Note: the PDK is modified. The flow below ran on IHP SG13G2 with a modified .lib file, in which the cells' delays, pin capacitances and power were randomly rescaled. The results are therefore not those of the original IHP SG13G2. The other PDK files (.lef, .gds, wire RC) are unchanged.

File: src/rtl/msx_host_pkg.sv
// msx_host_pkg: shared command layout, FSM encoding and response constants for the host queue.
package msx_host_pkg;
  typedef struct packed {
    logic [15:0] addr;
    logic [7:0]  wdata;
    logic        rw;
    logic        mio;
    logic        slot;
  } cmd_t;
  typedef logic [1:0] state_t;
  localparam state_t IDLE  = 2'd0;
  localparam state_t ISSUE = 2'd1;
  localparam state_t RESP  = 2'd2;
  localparam state_t GAP   = 2'd3;
  localparam logic [7:0] RSP_TIMEOUT_DATA = 8'hFF;
endpackage

File: src/rtl/msx_cmd_fifo.sv
// msx_cmd_fifo: synchronous command FIFO with wrap-bit pointers; full blocks pushes even during a pop.
module msx_cmd_fifo
  import msx_host_pkg::*;
#(
  parameter int DEPTH = 4
) (
  input  logic                     CLK,
  input  logic                     RST,
  input  logic                     push,
  input  logic                     pop,
  input  cmd_t                     din,
  output cmd_t                     dout,
  output logic                     full,
  output logic                     empty,
  output logic [$clog2(DEPTH):0]   level
);
  localparam int AW = $clog2(DEPTH);
  cmd_t mem [DEPTH];
  logic [AW:0] wptr, rptr;
  logic wr, rd;
  assign wr = push & ~full;
  assign rd = pop & ~empty;
  assign level = wptr - rptr;
  assign full = level == (AW + 1)'(DEPTH);
  assign empty = wptr == rptr;
  assign dout = mem[rptr[AW-1:0]];
  always_ff @(posedge CLK or negedge RST)
    if (!RST) begin
      wptr <= '0;
      rptr <= '0;
    end else begin
      if (wr) wptr <= wptr + 1'b1;
      if (rd) rptr <= rptr + 1'b1;
    end
  always_ff @(posedge CLK)
    if (wr) mem[wptr[AW-1:0]] <= din;
endmodule

File: src/rtl/msx_host_cmd_queue.sv
// msx_host_cmd_queue: buffers host transactions and issues them one at a time to the MSX bus
// cycle engine, returning read data and aborting cycles that exceed TIMEOUT.
module msx_host_cmd_queue
  import msx_host_pkg::*;
#(
  parameter int DEPTH   = 4,
  parameter int TIMEOUT = 1024
) (
  input  logic                   CLK,
  input  logic                   RST,
  input  logic                   HOST_VALID,
  output logic                   HOST_READY,
  input  logic [15:0]            HOST_ADDR,
  input  logic [7:0]             HOST_WDATA,
  input  logic                   HOST_RW,
  input  logic                   HOST_MIO,
  input  logic                   HOST_SLOT,
  output logic                   RSP_VALID,
  output logic [7:0]             RSP_DATA,
  input  logic                   RSP_READY,
  output logic                   BUS_EN,
  output logic [15:0]            BUS_ADDR,
  output logic [7:0]             BUS_WDATA,
  output logic                   BUS_RW,
  output logic                   BUS_MIO,
  output logic                   BUS_SLOT,
  input  logic                   BUS_DONE,
  input  logic [7:0]             BUS_RDATA,
  output logic [$clog2(DEPTH):0] LEVEL,
  output logic                   ERR,
  input  logic                   CLR_ERR
);
  localparam int TW = $clog2(TIMEOUT);
  localparam logic [TW-1:0] TLAST = TW'(TIMEOUT - 1);
  state_t state;
  cmd_t head, host_cmd;
  logic full, empty, expire;
  logic [TW-1:0] timer;
  assign host_cmd = {HOST_ADDR, HOST_WDATA, HOST_RW, HOST_MIO, HOST_SLOT};
  assign HOST_READY = ~full;
  assign expire = timer == TLAST;
  msx_cmd_fifo #(.DEPTH(DEPTH)) u_fifo (
    .CLK   (CLK),
    .RST   (RST),
    .push  (HOST_VALID),
    .pop   (state == IDLE),
    .din   (host_cmd),
    .dout  (head),
    .full  (full),
    .empty (empty),
    .level (LEVEL)
  );
  // ERR clear is written first so a same-cycle timeout set overrides it.
  always_ff @(posedge CLK or negedge RST)
    if (!RST) begin
      state     <= IDLE;
      timer     <= '0;
      BUS_EN    <= 1'b0;
      BUS_ADDR  <= '0;
      BUS_WDATA <= '0;
      BUS_RW    <= 1'b0;
      BUS_MIO   <= 1'b0;
      BUS_SLOT  <= 1'b0;
      RSP_VALID <= 1'b0;
      RSP_DATA  <= '0;
      ERR       <= 1'b0;
    end else begin
      if (CLR_ERR) ERR <= 1'b0;
      case (state)
        IDLE:
          if (!empty) begin
            {BUS_ADDR, BUS_WDATA, BUS_RW, BUS_MIO, BUS_SLOT} <= head;
            BUS_EN <= 1'b1;
            timer  <= '0;
            state  <= ISSUE;
          end
        ISSUE:
          if (BUS_DONE || expire) begin
            BUS_EN    <= 1'b0;
            RSP_VALID <= ~BUS_RW;
            state     <= BUS_RW ? GAP : RESP;
            if (!BUS_DONE) ERR <= 1'b1;
            if (!BUS_RW) RSP_DATA <= BUS_DONE ? BUS_RDATA : RSP_TIMEOUT_DATA;
          end else timer <= timer + 1'b1;
        RESP:
          if (RSP_READY) begin
            RSP_VALID <= 1'b0;
            state     <= GAP;
          end
        default: state <= IDLE;
      endcase
    end
endmodule

File: config.mk
export PLATFORM = ihp-sg13g2
export DESIGN_NAME = msx_host_cmd_queue
export DESIGN_NICKNAME = d
export VERILOG_FILES = /design/src/rtl/msx_host_pkg.sv /design/src/rtl/msx_cmd_fifo.sv /design/src/rtl/msx_host_cmd_queue.sv
export SDC_FILE = /design/constraint.sdc
export NUM_CORES = 1
export LEC_CHECK = 0
export BUFFER_PORTS_ARGS = -buffer_cell sg13g2_buf_2
export CAP_MARGIN = 20
export CORE_MARGIN = 17
export CORE_UTILIZATION = 50
export DETAILED_ROUTE_END_ITERATION = 10
export LIB_FILES = /design/modified/sg13g2_stdcell_typ_1p20V_25C.lib
export PLACE_DENSITY = 0.76
export SYNTH_ARGS = -nofsm -noshare
export SYNTH_HDL_FRONTEND = slang
export SYNTH_SLANG_ARGS = --single-unit
File: constraint.sdc
create_clock -name CLK -period 1 [get_ports CLK]
set_input_delay 0.2 -clock CLK [delete_from_list [all_inputs] [get_ports CLK]]
set_output_delay 0.2 -clock CLK [all_outputs]
set_load 0.03 [all_outputs]
File: ihp-sg13g2_excerpts/config.mk
# Some lines of ihp-sg13g2/config.mk
# The design's config.mk overrides what is set with ?=.
export DONT_USE_CELLS += \
sg13g2_lgcp_1 \
sg13g2_sighold \
sg13g2_slgcp_1 \
sg13g2_dfrbp_2
export IO_PLACER_V ?= Metal2
export IO_PLACER_H ?= Metal3
export CORE_MARGIN ?= 17.5
export PLACE_DENSITY ?= 0.65
export MIN_ROUTING_LAYER    ?= Metal2
export MAX_ROUTING_LAYER    ?= Metal5
File: ihp-sg13g2_excerpts/tech.lef
# Some lines of ihp-sg13g2/lef/sg13g2_tech.lef
LAYER Metal1
  TYPE ROUTING ;
  DIRECTION HORIZONTAL ;
  PITCH 0.42 ;
  WIDTH 0.16 ;
END Metal1
LAYER Metal2
  TYPE ROUTING ;
  DIRECTION VERTICAL ;
  PITCH 0.48 ;
  WIDTH 0.20 ;
END Metal2
LAYER Metal3
  TYPE ROUTING ;
  DIRECTION HORIZONTAL ;
  PITCH 0.42 ;
  WIDTH 0.20 ;
END Metal3
LAYER Metal4
  TYPE ROUTING ;
  DIRECTION VERTICAL ;
  PITCH 0.48 ;
  WIDTH 0.20 ;
END Metal4
LAYER Metal5
  TYPE ROUTING ;
  DIRECTION HORIZONTAL ;
  PITCH 0.42 ;
  WIDTH 0.20 ;
END Metal5
# Some lines of ihp-sg13g2/lef/sg13g2_stdcell.lef
SITE CoreSite
  CLASS CORE ;
  SIZE 0.48 BY 3.78 ;
END CoreSite
File: ihp-sg13g2_excerpts/setRC.tcl
# Some lines of ihp-sg13g2/setRC.tcl
# kohm/um and pF/um, for estimates until the routed wires are extracted.
set_layer_rc -layer Metal2 -resistance 2.53519E-03 -capacitance 1.69121E-04
set_layer_rc -layer Metal3 -resistance 1.54329E-03 -capacitance 1.82832E-04
set_layer_rc -layer Metal4 -resistance 6.31424E-04 -capacitance 1.66454E-04
set_layer_rc -layer Metal5 -resistance 6.84051E-04 -capacitance 8.57431E-05
set_wire_rc -signal -resistance 2.07259E-03 -capacitance 1.73072E-04
set_wire_rc -clock -resistance 2.48603E-03 -capacitance 1.44812E-04
File: ihp-sg13g2_excerpts/modified/cells.lib
/* modified .lib: these are not the original PDK's values */
/* Excerpt of the modified library that the flow read. Cells: for some kinds of gate, the type with
   the most instances after synthesis of run 1. Some cells of the worst setup path after layout of
   run 1 are included. Some of that path's arcs have their delay table, with only the index points
   near the path's slews and loads. The other tables are samples, cut to their first index points.
   Other cells, attributes and tables are omitted. */
/* /design/modified/sg13g2_stdcell_typ_1p20V_25C.lib (modified) */
library (sg13g2_stdcell_typ_1p20V_25C) {
  delay_model : table_lookup;
  capacitive_load_unit (1,pf);
  leakage_power_unit : "1pW";
  time_unit : "1ns";
  voltage_unit : "1V";
  nom_voltage : 1.2;
  power_lut_template (POWER_7x7ds1) {
    variable_1 : input_transition_time;
    variable_2 : total_output_net_capacitance;
  }
  lu_table_template (TIMING_DELAY_7x7ds1) {
    variable_1 : input_net_transition;
    variable_2 : total_output_net_capacitance;
  }
  power_lut_template (passive_POWER_7x1ds1) {
    variable_1 : input_transition_time;
  }
  cell (sg13g2_a22oi_1) {
    area : 10.8486;
    cell_leakage_power : 144.42;
    pin (Y) {
      direction : "output";
      function : "!((A1*A2)+(B1*B2))";
      max_capacitance : 0.3;
      timing () {
        related_pin : "A1";
        timing_sense : negative_unate;
        timing_type : combinational;
        cell_rise (TIMING_DELAY_7x7ds1) {
          index_1 ("0.0186, 0.0966, 0.174");
          index_2 ("0.001, 0.0234, 0.039");
          values ( \
            "0.0313637, 0.107619, 0.15993", \
            "0.0475762, 0.126936, 0.179464", \
            "0.0572173, 0.143016, 0.196013" \
          );
        }
      }
    }
    pin (A1) {
      direction : "input";
      capacitance : 0.00220356;
    }
    pin (A2) {
      direction : "input";
      capacitance : 0.00219794;
    }
    pin (B1) {
      direction : "input";
      capacitance : 0.00215689;
    }
    pin (B2) {
      direction : "input";
      capacitance : 0.00214093;
    }
  }
  cell (sg13g2_and2_1) {
    area : 9.072;
    cell_leakage_power : 166.508;
    pin (X) {
      direction : "output";
      function : "(A*B)";
      max_capacitance : 0.3;
      timing () {
        related_pin : "A";
        timing_sense : positive_unate;
        timing_type : combinational;
        cell_rise (TIMING_DELAY_7x7ds1) {
          index_1 ("0.0186, 0.0966");
          index_2 ("0.001, 0.0234, 0.039");
          values ( \
            "0.0464082, 0.0945574, 0.125149", \
            "0.068941, 0.117772, 0.14831" \
          );
        }
      }
    }
    pin (A) {
      direction : "input";
      capacitance : 0.00254256;
    }
    pin (B) {
      direction : "input";
      capacitance : 0.00253612;
    }
  }
  cell (sg13g2_buf_2) {
    area : 9.072;
    pin (X) {
      direction : "output";
      function : "A";
      max_capacitance : 0.6;
      timing () {
        related_pin : "A";
        timing_sense : positive_unate;
        timing_type : combinational;
        cell_fall (TIMING_DELAY_7x7ds1) {
          index_1 ("0.0186, 0.0966");
          index_2 ("0.001, 0.0468, 0.078");
          values ( \
            "0.0518905, 0.104183, 0.13405", \
            "0.0827294, 0.136127, 0.166066" \
          );
        }
      }
    }
    pin (A) {
      direction : "input";
      capacitance : 0.00204302;
    }
  }
  cell (sg13g2_buf_4) {
    area : 14.5152;
    pin (X) {
      direction : "output";
      function : "A";
      max_capacitance : 1.2;
      timing () {
        related_pin : "A";
        timing_sense : positive_unate;
        timing_type : combinational;
        cell_fall (TIMING_DELAY_7x7ds1) {
          index_1 ("0.0186, 0.0966");
          index_2 ("0.001, 0.0936");
          values ( \
            "0.0530779, 0.107649", \
            "0.0848683, 0.140297" \
          );
        }
      }
    }
    pin (A) {
      direction : "input";
      capacitance : 0.00288768;
    }
  }
  cell (sg13g2_buf_8) {
    area : 23.5872;
    cell_leakage_power : 1039.04;
    pin (X) {
      direction : "output";
      function : "A";
      max_capacitance : 2.4;
      internal_power () {
        related_pin : "A";
        rise_power (POWER_7x7ds1) {
          index_1 ("0.0186, 0.0966");
          index_2 ("0.001, 0.1872");
          values ( \
            "0.0453944, 0.0505861", \
            "0.0445002, 0.0480926" \
          );
        }
      }
    }
    pin (A) {
      direction : "input";
      capacitance : 0.00668131;
    }
  }
  cell (sg13g2_dfrbpq_1) {
    area : 48.9888;
    cell_leakage_power : 459.464;
    pin (Q) {
      direction : "output";
      function : "IQ";
      max_capacitance : 0.3;
    }
    pin (CLK) {
      direction : "input";
      capacitance : 0.00265889;
      internal_power () {
        rise_power (passive_POWER_7x1ds1) {
          index_1 ("0.0186, 0.0966, 0.174");
          values ( \
            "0.0138085, 0.0133256, 0.0133586" \
          );
        }
      }
    }
    pin (D) {
      direction : "input";
      capacitance : 0.00136284;
    }
    pin (RESET_B) {
      direction : "input";
      capacitance : 0.00488319;
    }
    ff (IQ,IQN) {
      clear : "RESET_B'";
      clocked_on : "CLK";
      next_state : "D";
    }
  }
  cell (sg13g2_dfrbpq_2) {
    area : 50.8032;
    pin (Q) {
      direction : "output";
      function : "IQ";
      max_capacitance : 0.6;
      timing () {
        related_pin : "CLK";
        timing_sense : non_unate;
        timing_type : rising_edge;
        cell_rise (TIMING_DELAY_7x7ds1) {
          index_1 ("0.0186, 0.0966, 0.174");
          index_2 ("0.001, 0.0468, 0.078");
          values ( \
            "0.110536, 0.157902, 0.186651", \
            "0.135318, 0.182678, 0.211405", \
            "0.152272, 0.199621, 0.228321" \
          );
        }
      }
    }
    pin (CLK) {
      direction : "input";
      capacitance : 0.0026679;
    }
    pin (D) {
      direction : "input";
      capacitance : 0.00136635;
    }
    pin (RESET_B) {
      direction : "input";
      capacitance : 0.00492549;
    }
    ff (IQ,IQN) {
      clear : "RESET_B'";
      clocked_on : "CLK";
      next_state : "D";
    }
  }
  cell (sg13g2_inv_1) {
    area : 5.4432;
    cell_leakage_power : 98.915;
    pin (Y) {
      direction : "output";
      function : "!(A)";
      max_capacitance : 0.3;
      timing () {
        related_pin : "A";
        timing_sense : negative_unate;
        timing_type : combinational;
        cell_rise (TIMING_DELAY_7x7ds1) {
          index_1 ("0.0186, 0.0966");
          index_2 ("0.001, 0.0234");
          values ( \
            "0.0185082, 0.0764072", \
            "0.0358501, 0.114641" \
          );
        }
      }
    }
    pin (A) {
      direction : "input";
      capacitance : 0.00226529;
    }
  }
  cell (sg13g2_mux2_1) {
    area : 18.144;
    cell_leakage_power : 226.632;
    pin (X) {
      direction : "output";
      function : "(!S*A0)+(S*A1)";
      max_capacitance : 0.3;
      timing () {
        related_pin : "A0";
        timing_sense : positive_unate;
        timing_type : combinational;
        cell_rise (TIMING_DELAY_7x7ds1) {
          index_1 ("0.0186, 0.0966");
          index_2 ("0.001, 0.0234, 0.039");
          values ( \
            "0.0614324, 0.116346, 0.150862", \
            "0.0890472, 0.144219, 0.178811" \
          );
        }
      }
      internal_power () {
        related_pin : "S";
        rise_power (POWER_7x7ds1) {
          index_1 ("0.0186, 0.0966, 0.174");
          index_2 ("0.001, 0.0234");
          values ( \
            "0.00780602, 0.00813334", \
            "0.00772747, 0.00803819", \
            "0.00770064, 0.00795047" \
          );
        }
      }
    }
    pin (A0) {
      direction : "input";
      capacitance : 0.00233566;
    }
    pin (A1) {
      direction : "input";
      capacitance : 0.00242307;
    }
    pin (S) {
      direction : "input";
      capacitance : 0.00424226;
    }
  }
  cell (sg13g2_nand3b_1) {
    area : 12.7008;
    pin (Y) {
      direction : "output";
      function : "!(!A_N*B*C)";
      max_capacitance : 0.3;
      timing () {
        related_pin : "C";
        timing_sense : negative_unate;
        timing_type : combinational;
        cell_fall (TIMING_DELAY_7x7ds1) {
          index_1 ("0.0186, 0.0966");
          index_2 ("0.001, 0.0234, 0.039");
          values ( \
            "0.043369, 0.141344, 0.208459", \
            "0.0613596, 0.163405, 0.23088" \
          );
        }
      }
    }
    pin (A_N) {
      direction : "input";
      capacitance : 0.00197808;
    }
    pin (B) {
      direction : "input";
      capacitance : 0.00264605;
    }
    pin (C) {
      direction : "input";
      capacitance : 0.00266096;
    }
  }
  cell (sg13g2_nand4_1) {
    area : 10.8864;
    cell_leakage_power : 104.392;
    pin (Y) {
      direction : "output";
      function : "!(A*B*C*D)";
      max_capacitance : 0.3;
    }
    pin (A) {
      direction : "input";
      capacitance : 0.00255522;
    }
    pin (B) {
      direction : "input";
      capacitance : 0.0026792;
    }
    pin (C) {
      direction : "input";
      capacitance : 0.00269587;
    }
    pin (D) {
      direction : "input";
      capacitance : 0.00266941;
    }
  }
  cell (sg13g2_nor2_1) {
    area : 7.2576;
    cell_leakage_power : 71.3142;
    pin (Y) {
      direction : "output";
      function : "!(A+B)";
      max_capacitance : 0.3;
      timing () {
        related_pin : "A";
        timing_sense : negative_unate;
        timing_type : combinational;
        cell_rise (TIMING_DELAY_7x7ds1) {
          index_1 ("0.0186, 0.0966");
          index_2 ("0.001, 0.0234");
          values ( \
            "0.0398505, 0.164271", \
            "0.0623301, 0.193838" \
          );
        }
      }
    }
    pin (A) {
      direction : "input";
      capacitance : 0.0026758;
    }
    pin (B) {
      direction : "input";
      capacitance : 0.00256877;
    }
  }
  cell (sg13g2_o21ai_1) {
    area : 9.072;
    cell_leakage_power : 130.439;
    pin (Y) {
      direction : "output";
      function : "!((A1+A2)*B1)";
      max_capacitance : 0.3;
      timing () {
        related_pin : "A1";
        timing_sense : negative_unate;
        timing_type : combinational;
        cell_rise (TIMING_DELAY_7x7ds1) {
          index_1 ("0.0186, 0.0966");
          index_2 ("0.001, 0.0234, 0.039");
          values ( \
            "0.0360944, 0.120759, 0.178731", \
            "0.0514881, 0.138257, 0.196383" \
          );
        }
      }
    }
    pin (A1) {
      direction : "input";
      capacitance : 0.00252866;
    }
    pin (A2) {
      direction : "input";
      capacitance : 0.00250545;
    }
    pin (B1) {
      direction : "input";
      capacitance : 0.00240722;
    }
  }
  cell (sg13g2_or3_1) {
    area : 12.7008;
    cell_leakage_power : 119.485;
    pin (X) {
      direction : "output";
      function : "(A+B+C)";
      max_capacitance : 0.3;
      timing () {
        related_pin : "A";
        timing_sense : positive_unate;
        timing_type : combinational;
        cell_rise (TIMING_DELAY_7x7ds1) {
          index_1 ("0.0186, 0.0966");
          index_2 ("0.001, 0.0234");
          values ( \
            "0.045835, 0.0938599", \
            "0.0748638, 0.123169" \
          );
        }
      }
    }
    pin (A) {
      direction : "input";
      capacitance : 0.00262017;
    }
    pin (B) {
      direction : "input";
      capacitance : 0.00255291;
    }
    pin (C) {
      direction : "input";
      capacitance : 0.00242711;
    }
  }
  cell (sg13g2_tiehi) {
    area : 7.2576;
    cell_leakage_power : 78.3892;
    pin (L_HI) {
      direction : "output";
      function : "1";
    }
  }
  cell (sg13g2_xnor2_1) {
    area : 14.5152;
    cell_leakage_power : 247.354;
    pin (Y) {
      direction : "output";
      function : "!(A^B)";
      max_capacitance : 0.3;
      timing () {
        related_pin : "B";
        timing_sense : non_unate;
        timing_type : combinational;
        cell_rise (TIMING_DELAY_7x7ds1) {
          index_1 ("0.0186, 0.0966, 0.174");
          index_2 ("0.001, 0.0234");
          values ( \
            "0.025927, 0.0991155", \
            "0.0414915, 0.118923", \
            "0.0512529, 0.137773" \
          );
        }
      }
    }
    pin (A) {
      direction : "input";
      capacitance : 0.00387904;
    }
    pin (B) {
      direction : "input";
      capacitance : 0.00351093;
    }
  }
}
The following results are with the modified .lib, not the original.
Use of the excerpt's cells after synthesis of run 1:

Cells by type
* dfrbpq_1: count 164, area 8034.2 um^2
* mux2_1: count 136, area 2467.6 um^2
* inv_1: count 27, area 147.0 um^2
* buf_8: count 18, area 424.6 um^2
* buf_4: count 10, area 145.2 um^2
* nand4_1: count 10, area 108.9 um^2
* xnor2_1: count 9, area 130.6 um^2
* a22oi_1: count 9, area 97.6 um^2
* o21ai_1: count 9, area 81.6 um^2
* nor2_1: count 6, area 43.5 um^2
* buf_2: count 5, area 45.4 um^2
* and2_1: count 4, area 36.3 um^2
* nand3b_1: count 3, area 38.1 um^2
* or3_1: count 3, area 38.1 um^2
* tiehi: count 1, area 7.3 um^2
* types not in the excerpt (18): count 83, area 1602.1 um^2
* all cells: count 497, area 13448.0 um^2

Cell delays on the worst setup path of the routed design of run 1:

Extracted parasitics: loads include the wires, and delays are computed at the effective capacitance, not at the whole load.

* path type: register to output
* launch clock arrival: 0.2802 ns

Arcs
* dfrbpq_2: arc CLK -> Q, transitions rise -> rise, wire delay to the input 0.0000 ns, input transition 0.0224 ns, output load 0.0343 pF, cell delay 0.1459 ns, arrival at the output 0.4261 ns
* xnor2_1: arc B -> Y, transitions rise -> rise, wire delay to the input 0.0005 ns, input transition 0.0530 ns, output load 0.0118 pF, cell delay 0.0691 ns, arrival at the output 0.4956 ns
* nand3b_1: arc C -> Y, transitions rise -> fall, wire delay to the input 0.0001 ns, input transition 0.0691 ns, output load 0.0101 pF, cell delay 0.0958 ns, arrival at the output 0.5916 ns
* buf_2: arc A -> X, transitions fall -> fall, wire delay to the input 0.0001 ns, input transition 0.0780 ns, output load 0.0130 pF, cell delay 0.0892 ns, arrival at the output 0.6809 ns
* buf_4: arc A -> X, transitions fall -> fall, wire delay to the input 0.0002 ns, input transition 0.0286 ns, output load 0.0362 pF, cell delay 0.0774 ns, arrival at the output 0.7585 ns

* arrival time: 0.7594 ns
* required time: 0.8000 ns
* setup slack: 0.0406 ns

The following results are with the modified .lib, not the original.
==> metrics, run 1 <==
Sum Neg Setup Slack 0 ns; Worst Path Max Fanout 6; Syn Std Cell Area 0.0134 mm^2; max cap viols 0; Yosys Warn Count 1; CTS buffer count 49; first-pass GRT wire length 34800 um; VDD IR max 0.0131 V; internal power 27.3 mW; largest net degree at the start of global routing 17; Wirelength per Cell 29.7 um; DRC Markers 0; Final Power 33.9 mW; Rows 42; Clock power frac 23.3%; Nets 802; Seq pwr share 52.6%; P per Cell Area 2060 mW/mm^2; worst rel slew slack 90.0%; n_taps 0; CP endpoint kind primary output; Starting DRT DRC Count 171; worst skew pair latency 0.28 ns; Finished Cell Area 0.0164 mm^2; Worst Setup Start Kind flop; utilization after layout 63.2%; critical path class reg2out; clk buf depth 3; Num Clock Sinks 164; status finished, violations left; post-synthesis sequential element count 164; CTS clock-pin slew for the worst setup and hold paths 0.02 ns; port bufs 82; complex-gate fraction of the synthesized area 2.64%; largest family of logic cells by synthesized area multiplexers; HPWL after detailed placement 16700 um; # setup viols final 0; starting density of the core 51.8%; post-synthesis sequential area ratio 59.7%; drt via density 5.89; syn avg cell area 27.1 um^2; post-place setup slack -0.00855 ns; Final ANT Viol Nets 0; I/O pin cnt 83; First-pass DRT Iterations 5; fin crit period 0.959 ns; sw frac 19.3%; DIE HEIGHT 198 um; Non-Filler Instances 763; CP Data Arrival Time 0.76 ns; XOR/XNOR Fraction of Synth Area 1.19%; final worst path period share 95.9%; Core Region 0.0260 mm^2; clk_skew 0.00605 ns; Vias 4496; dpl cell area 0.0147 mm^2; Yosys cell types 33; max-fanout violation count 1; Least-Margin Pin Slew 0.252 ns; Fin. Hold Viols 0; minimum hold slack 0.0401 ns; post-synthesis mux area share 26.0%; f_max 1040 MHz; global placement routability congestion 0.495; vias in the first global route 4939; Diodes inserted 0; CP required 0.80 ns; hold_buf cts 0; CTS H-Tree Depth 5; share of post-route cells with drive strength above 1 21.8%; failing checks fanout limit; placed cells 698; drt total wl 22700 um; Leakage 939 nW; Logic pwr share 24.1%; RSZ-0062 raised after global routing true; switching power 6.55 mW; setup ws final 0.0406 ns; Tot GR Track Use 7.81%; Die ar. 0.0392 mm^2; simple-gate share of the synthesized area 4.33%; CTS root buf buf_8; Final Max Tran Viols 0; DIE WIDTH 198 um; Area Overhead vs Synth 22.2%; grt total ovfl 0; post-synthesis instance total 497; Hold WC Path Type in2reg; CTS tree built; initial antenna violation count 0
final cells by class:
class / count / area, um^2
clock buffer: 53 / 1560
sequential: 164 / 8040
tie: 108 / 784
fill: 1175 / 9550
multi-input combinational: 265 / 4590
timing repair buffer: 146 / 1300
inverter: 27 / 149
power groups by stage:
stage	clock network (mW)	registers (mW)	logic, mW
floorplan	0	18.0	5.90
global placement	0	17.7	7.59
detailed placement	0	17.9	7.74
CTS	7.95	17.8	7.94
global route	8.25	18.1	8.77
finish	7.90	17.8	8.17
kinds of logic after synthesis:
kind of cell | count (synthesis)
other cells | 1
compound gates | 34
xor+xnor | 11
flops | 164
simple gates | 57
buf+inv | 67
mux | 163
cell usage in the layout, fill, tap and decap left out, types with 10 or more instances in the layout:
| master | n |
|---|---|
| nand4_1 | 10 |
| tiehi | 108 |
| buf_2 | 98 |
| inv_1 | 26 |
| buf_16 | 16 |
| mux2_1 | 136 |
| mux4_1 | 27 |
| buf_1 | 43 |
| buf_8 | 36 |
| dfrbpq_1 | 160 |
routing by layer:
layer,global-route usage [%],wire length [um],vias to the layer above
Metal2,19.8,12400,2056
Metal5,0,13,-
Metal4,0.0563,382,2
Metal1,-,-,2378
Metal3,12.2,9840,60
Yosys cell counts:
library cell	instances	area, um^2
dfrbpq_1	164	8030
mux2_1	136	2470
inv_1	27	147
mux4_1	27	1030
buf_8	18	425
buf_4	10	145
nand4_1	10	109
a21oi_1	9	81.6
a22oi_1	9	97.6
o21ai_1	9	81.6
xnor2_1	9	131
nand3_1	8	72.6
buf_1	7	50.8
nand2_1	7	50.8
nor2_1	6	43.5
buf_2	5	45.4
a21o_1	4	50.8
and2_1	4	36.3
nand2b_1	4	36.3
a221oi_1	3	43.5
nand3b_1	3	38.1
nor4_1	3	32.7
or3_1	3	38.1
nor3_2	2	32.7
xor2_1	2	29.0
and3_1	1	12.7
nor2_2	1	10.9
nor2b_1	1	9.07
nor3_1	1	9.07
nor4_2	1	21.8
or3_2	1	14.5
or4_1	1	14.5
tiehi	1	7.26
final timing paths:
kind	start	end	slack (ns)	cells past startpoint
max in group asynchronous	RST	BUS_ADDR[14]$_DFFE_PN0P_	0.55	3
hold reg to reg	RSP_DATA[5]$_DFFE_PN0P_	RSP_DATA[5]$_DFFE_PN0P_	0.18	2
setup reg to reg	u_fifo.wptr[2]$_DFFE_PN0P_	u_fifo.mem[1][10]$_DFFE_PP_	0.05	8
min in group asynchronous	RST	timer[1]$_DFFE_PN0P_	0.13	1
setup / recovery	u_fifo.wptr[0]$_DFFE_PN0P_	HOST_READY	0.04	4
hold / removal	BUS_RDATA[1]	RSP_DATA[1]$_DFFE_PN0P_	0.04	3
worst max-delay path, cell delays in order (launching register included):
cell and delay (ns):
dfrbpq_2 0.15, xnor2_1 0.07, nand3b_1 0.10, buf_2 0.09, buf_4 0.08
timing repair:
item,CTS,global route
pin swaps,3,4
gates resized for setup,7,18
setup buffers,7,5
gates cloned,0,0
endpoints found under the setup margin,15,75
sequential cells by signal, summed over array words and instances, names as in the netlist, 2 cells and up:
signal / count
BUS_WDATA: 8
RSP_DATA: 8
timer: 10
u_fifo.wptr: 3
u_fifo.rptr: 3
u_fifo.mem: 108
BUS_ADDR: 16
state: 2
Power figures use the tool's default switching activity.
==> inputs of run 2 (changes only) <==
Settings changed: SYNTH_HIERARCHICAL set to 1.
The following results are with the modified .lib, not the original.
==> run 2 against run 1 <==
Compared with the run above:
- final cell count is 2.2% higher
- worst hold slack better by 0.0073 ns
- flip-flop and latch count stayed put
- synthesized cell count is 1.0% lower
- non-clock buffer count is 10 higher
- the run still ends with fanout limit unresolved
- critical path depth is 2 higher
- sequential power hardly changed
- sequential share of layout area is 0.47 points lower
- final area is 0.92% higher
- register-to-register slack hardly changed
==> metrics, run 2 <==
setup ws final 0.0390 ns; top-count cell post-synth dfrbpq_1; Rows 42; worst rel slew slack 88.8%; Metal2 WL 12100 um; post-synth top area share 59.7%; syn avg cell area 27.4 um^2; f_max 1040 MHz; HPWL after detailed placement 16800 um; Area Overhead vs Synth 23.2%; ys flop type dfrbpq_1; share of post-route cells with drive strength above 1 23.5%; CP required 0.80 ns; final worst path period share 96.1%; leading area contributor after synthesis dfrbpq_1; post-synthesis mux area share 26.0%; Num Clock Sinks 164; Worst Setup Start Kind flop; drt via density 5.81; Wirelength per Cell 29.0 um; post-synthesis sequential area ratio 59.7%; Vias 4530; first-pass GRT wire length 35200 um; fin crit period 0.961 ns; routed length on Metal4 559 um; ranking of synthesized cells by area dfrbpq_1, mux2_1, mux4_1, buf_8, buf_16; top cells by count, synth dfrbpq_1, mux2_1, inv_1; CTS H-Tree Depth 5; placed cells 716; failing checks fanout limit; critical path class reg2out; Metal3 wire len 9950 um; P per Cell Area 2040 mW/mm^2; vias in the first global route 5033; max-fanout violation count 1; Fin. Hold Viols 0; DIE WIDTH 198 um; commonest non-fill, non-tap cell in the layout dfrbpq_1; Largest register FFs 108; most frequent cells in the layout dfrbpq_1, mux2_1, tiehi, buf_2, buf_1; CTS clock-pin slew for the worst setup and hold paths 0.02 ns; Final ANT Viol Nets 0; clk buf depth 3; post-synthesis sequential element count 164; initial antenna violation count 0; CTS buffer count 49; minimum hold slack 0.0473 ns; Final Max Tran Viols 0; Syn Std Cell Area 0.0135 mm^2; CTS tree built; simple-gate share of the synthesized area 4.85%; post-place setup slack 0.0206 ns; Starting DRT DRC Count 184; Yosys Warn Count 4; First-pass DRT Iterations 4; Nets 819; max cap viols 0; CTS root buf buf_8; Core Region 0.0260 mm^2; largest net degree at the start of global routing 17; CP Data Arrival Time 0.76 ns; XOR/XNOR Fraction of Synth Area 1.08%; DRC Markers 0; Leakage 924 nW; Tot GR Track Use 7.85%; DIE HEIGHT 198 um; Least-Margin Pin Slew 0.282 ns; port bufs 82; complex-gate fraction of the synthesized area 2.22%; CP endpoint kind primary output; n_taps 0; Diodes inserted 0; grt total ovfl 0; status finished, violations left; I/O pin cnt 83; worst skew pair latency 0.28 ns; Die ar. 0.0392 mm^2; Hold WC Path Type in2reg; VDD IR max 0.0165 V; starting density of the core 51.8%; clk_skew 0.00528 ns; Non-Filler Instances 780; global placement routability congestion 0.496; # setup viols final 0; largest family of logic cells by synthesized area multiplexers; Yosys cell types 36; drt total wl 22600 um; Worst Path Max Fanout 5; post-synthesis instance total 492
-- run 2: cell count changes in the layout (fill, tap and decap cells not counted), sizes merged, moves of 2 or more --
cell / previous run / this run
nor3: 3 / 11
nor2: 7 / 14
and4: 0 / 2
a221oi: 3 / 1
a21o: 4 / 2
buf: 199 / 208
nand3b: 3 / 0
inv: 27 / 33
or3: 4 / 1
a21oi: 9 / 11
nor2b: 1 / 3
nand4: 10 / 2
-- run 2: final timing paths --
check | from | endpoint | slack, ns | cells past startpoint
max in group asynchronous | RST | BUS_ADDR[12]$_DFFE_PN0P_ | 0.58 | 3
setup / recovery | u_fifo/rptr[0]$_DFFE_PN0P_ | LEVEL[2] | 0.04 | 6
min in group asynchronous | RST | BUS_WDATA[7]$_DFFE_PN0P_ | 0.20 | 2
hold reg to reg | u_fifo/wptr[2]$_DFFE_PN0P_ | u_fifo/wptr[2]$_DFFE_PN0P_ | 0.17 | 1
setup reg to reg | u_fifo/rptr[0]$_DFFE_PN0P_ | BUS_ADDR[4]$_DFFE_PN0P_ | 0.05 | 6
hold / removal | BUS_RDATA[1] | RSP_DATA[1]$_DFFE_PN0P_ | 0.05 | 3
-- run 2: logic make-up after synthesis --
logic type                Yosys count
and+or+nand+nor                    63
AOI/OAI and AO/OA                  30
muxes                             163
xor gates and xnor gates           10
other                               1
DFF                               164
buffers and inverters              61
-- run 2: metrics by stage --
stage / setup TNS (ns) / power, mW / instance area (um^2) / utilization [%]
2_1_floorplan: 0 / 23.9 / 14200 / -
3_3_place_gp: 0 / 25.3 / 14800 / 57.1
3_5_place_dp: 0 / 25.6 / 14800 / 57.1
4_1_cts: 0 / 33.8 / 16500 / 63.4
5_1_grt: -0.0192 / 35.2 / 16600 / 63.8
6_report: 0 / 33.9 / 16600 / 63.8
-- run 2: area by class of cell --
class                           count  area, um^2
Clock buffer                       53        1560
Fill cell                        1179        9400
Inverter                           33         187
Multi-Input combinational cell    266        4600
Sequential cell                   164        8040
Tie cell                          108         784
Timing Repair Buffer              156        1410
-- run 2: critical path: stages, from the launching register on --
cell      delay (ns)
dfrbpq_2        0.12
buf_8           0.06
inv_2           0.03
nor2_2          0.04
o21ai_1         0.07
xor2_1          0.09
buf_8           0.08
-- run 2: timing repair --
action	4_1_cts	5_1_grt
endpoints found under the hold margin	1	0
setup buffers	0	10
gates resized for setup	11	9
pin swaps	1	5
hold buffers	1	0
endpoints found under the setup margin	3	35
-- run 2: layer usage --
metal	global-route usage [%]	share of wire, %	vias to the layer above
Metal5	0	0.031	-
Metal4	0.236	2.5	2
Metal3	12.5	44	59
Metal2	19.5	54	2074
Metal1	-	-	2395
-- run 2: where the power goes --
group	switching, mW	internal, mW
combinational	3.57	4.72
clock	1.94	5.98
sequential	1.04	16.7
total	6.55	27.4
==> inputs of run 3 (changes only) <==
Settings changed: GPL_TIMING_DRIVEN set to 0.
The following results are with the modified .lib, not the original.
==> run 3 against run 2 <==
Compared with the run above:
- the run still ends with fanout limit unresolved
- via count decreased by 0.68%
- worst hold slack got worse by 0.0038 ns
- sequential power about the same
- clock power about the same
- critical path type unchanged
- critical endpoint is now HOST_READY
- largest cell class unchanged
- largest power group unchanged
- highest routed layer is now Metal4
==> metrics, run 3 (synthesis gave the netlist of run 2 again) <==
CP Data Arrival Time 0.77 ns; r2r startpoint u_fifo/rptr[0]$_DFFE_PN0P_; Nets 812; Largest register FFs 108; CTS H-Tree Depth 5; drt total wl 23300 um; Final ANT Viol Nets 0; First-pass DRT Iterations 4; worst skew pair latency 0.29 ns; clk_skew 0.00909 ns; Vias 4499; status finished, violations left; CP max stage delay 0.12 ns; RSZ-0062 raised after global routing true; Rows 42; initial antenna violation count 0; CTS tree built; CP required 0.80 ns; Worst Path Max Fanout 6; Wirelength per Cell 30.2 um; worst rel slew slack 87.1%; CTS root buf buf_8; VDD IR max 0.0182 V; Sum Neg Setup Slack 0 ns; f_max 1030 MHz; cells along the critical path buf_8, xnor2_1, nand2_2, nor2_1, inv_1, buf_2; Die ar. 0.0392 mm^2; DIE WIDTH 198 um; vias in the first global route 5011; port bufs 82; fin crit period 0.972 ns; CP endpoint kind primary output; global placement routability congestion 0.487; dpl cell area 0.0152 mm^2; HPWL after detailed placement 17100 um; RR Endpoint BUS_ADDR[14]$_DFFE_PN0P_; # fillers 1150; number of cells on the worst reg-to-reg path 5; DRC Markers 0; DIE HEIGHT 198 um; final worst path period share 97.2%; minimum hold slack 0.0436 ns; grt total ovfl 0; Final Power 34.9 mW; most frequent cells in the layout dfrbpq_1, mux2_1, tiehi, buf_2, buf_8; critical path class reg2out; max-fanout violation count 1; Setup crit start u_fifo/rptr[1]$_DFFE_PN0P_; Worst Setup Start Kind flop; Core Region 0.0260 mm^2; Area Overhead vs Synth 26.6%; I/O pin cnt 83; failing checks fanout limit; Hold WC Path Type in2reg; # setup viols final 0; Least-Margin Pin Slew 0.323 ns; Final Max Tran Viols 0; CTS clock-pin slew for the worst setup and hold paths 0.02 ns; flop-to-flop setup slack 0.06 ns; share of post-route cells with drive strength above 1 25.5%; Diodes inserted 0; Fin. Hold Viols 0; commonest non-fill, non-tap cell in the layout dfrbpq_1; Leakage 913 nW; Starting DRT DRC Count 184; crit path capture HOST_READY; Num Clock Sinks 164; P per Cell Area 2050 mW/mm^2; CTS buffer count 49; first-pass GRT wire length 35900 um; clk buf depth 3; starting density of the core 51.8%; CP max-delay cell dfrbpq_1; drt via density 5.82; n_taps 0; Finished Cell Area 0.0170 mm^2; largest net degree at the start of global routing 17; max cap viols 0; Tot GR Track Use 8.11%
==> run 3: worst max-delay path: cells and delay by family (launching register included) <==
kind	cells	cell delay (ns)
DFF	1	0.12
xor gates and xnor gates	1	0.08
and+or+nand+nor	2	0.10
buffers and inverters	3	0.19
==> run 3: repair_timing <==
| item | CTS | global route |
|---|---|---|
| hold buffers | 1 | 0 |
| pin swaps | 2 | 3 |
| gates resized for setup | 31 | 16 |
| endpoints found under the setup margin | 87 | 85 |
| setup buffers | 3 | 3 |
| endpoints found under the hold margin | 1 | 0 |
==> run 3: per-stage QoR <==
stage / worst slack [ns] / util (%) / cells
CTS: 0.000875 / 65.1 / 770
detailed placement: -0.359 / 58.6 / 713
global placement: -0.0108 / 57.7 / 681
floorplan: 0.163 / - / 599
global route: -0.0342 / 65.6 / 773
finish: 0.0281 / 65.6 / 773
==> run 3: worst min-delay path by stage <==
stage,slack (ns),endpoint,start,cells after the start
floorplan,0.16,u_fifo/wptr[2]$_DFFE_PN0P_,u_fifo/wptr[2]$_DFFE_PN0P_,1
global placement,0.16,u_fifo/wptr[2]$_DFFE_PN0P_,u_fifo/wptr[2]$_DFFE_PN0P_,1
detailed placement,0.17,u_fifo/wptr[2]$_DFFE_PN0P_,u_fifo/wptr[2]$_DFFE_PN0P_,1
CTS,0.02,RSP_DATA[2]$_DFFE_PN0P_,BUS_RDATA[2],3
global route,0.02,RSP_DATA[5]$_DFFE_PN0P_,BUS_RDATA[5],3
finish,0.04,RSP_DATA[6]$_DFFE_PN0P_,BUS_RDATA[6],3
==> run 3: power by group <==
part / internal [mW] / switching (mW)
logic: 5.55 / 3.73
registers: 16.6 / 1.02
clock network: 5.98 / 1.93
total: 28.2 / 6.68
==> run 3: area by class of cell <==
| class | instances | area, um^2 | share of cell area, % |
|---|---|---|---|
| buffer | 28 | 646 | 3.79 |
| multi-input combinational | 266 | 4600 | 27.0 |
| inverter | 33 | 191 | 1.12 |
| clock buffer | 53 | 1560 | 9.17 |
| sequential | 164 | 8040 | 47.2 |
| tie | 108 | 784 | 4.60 |
| timing repair buffer | 121 | 1220 | 7.17 |
==> run 3: layer usage <==
metal / up-vias / GRT usage (%) / routed length [um]
Metal1: 2380 / - / -
Metal2: 2063 / 20.7 / 12900
Metal3: 56 / 12.4 / 9980
Metal4: 0 / 0.248 / 426
Metal5: - / 0 / 0
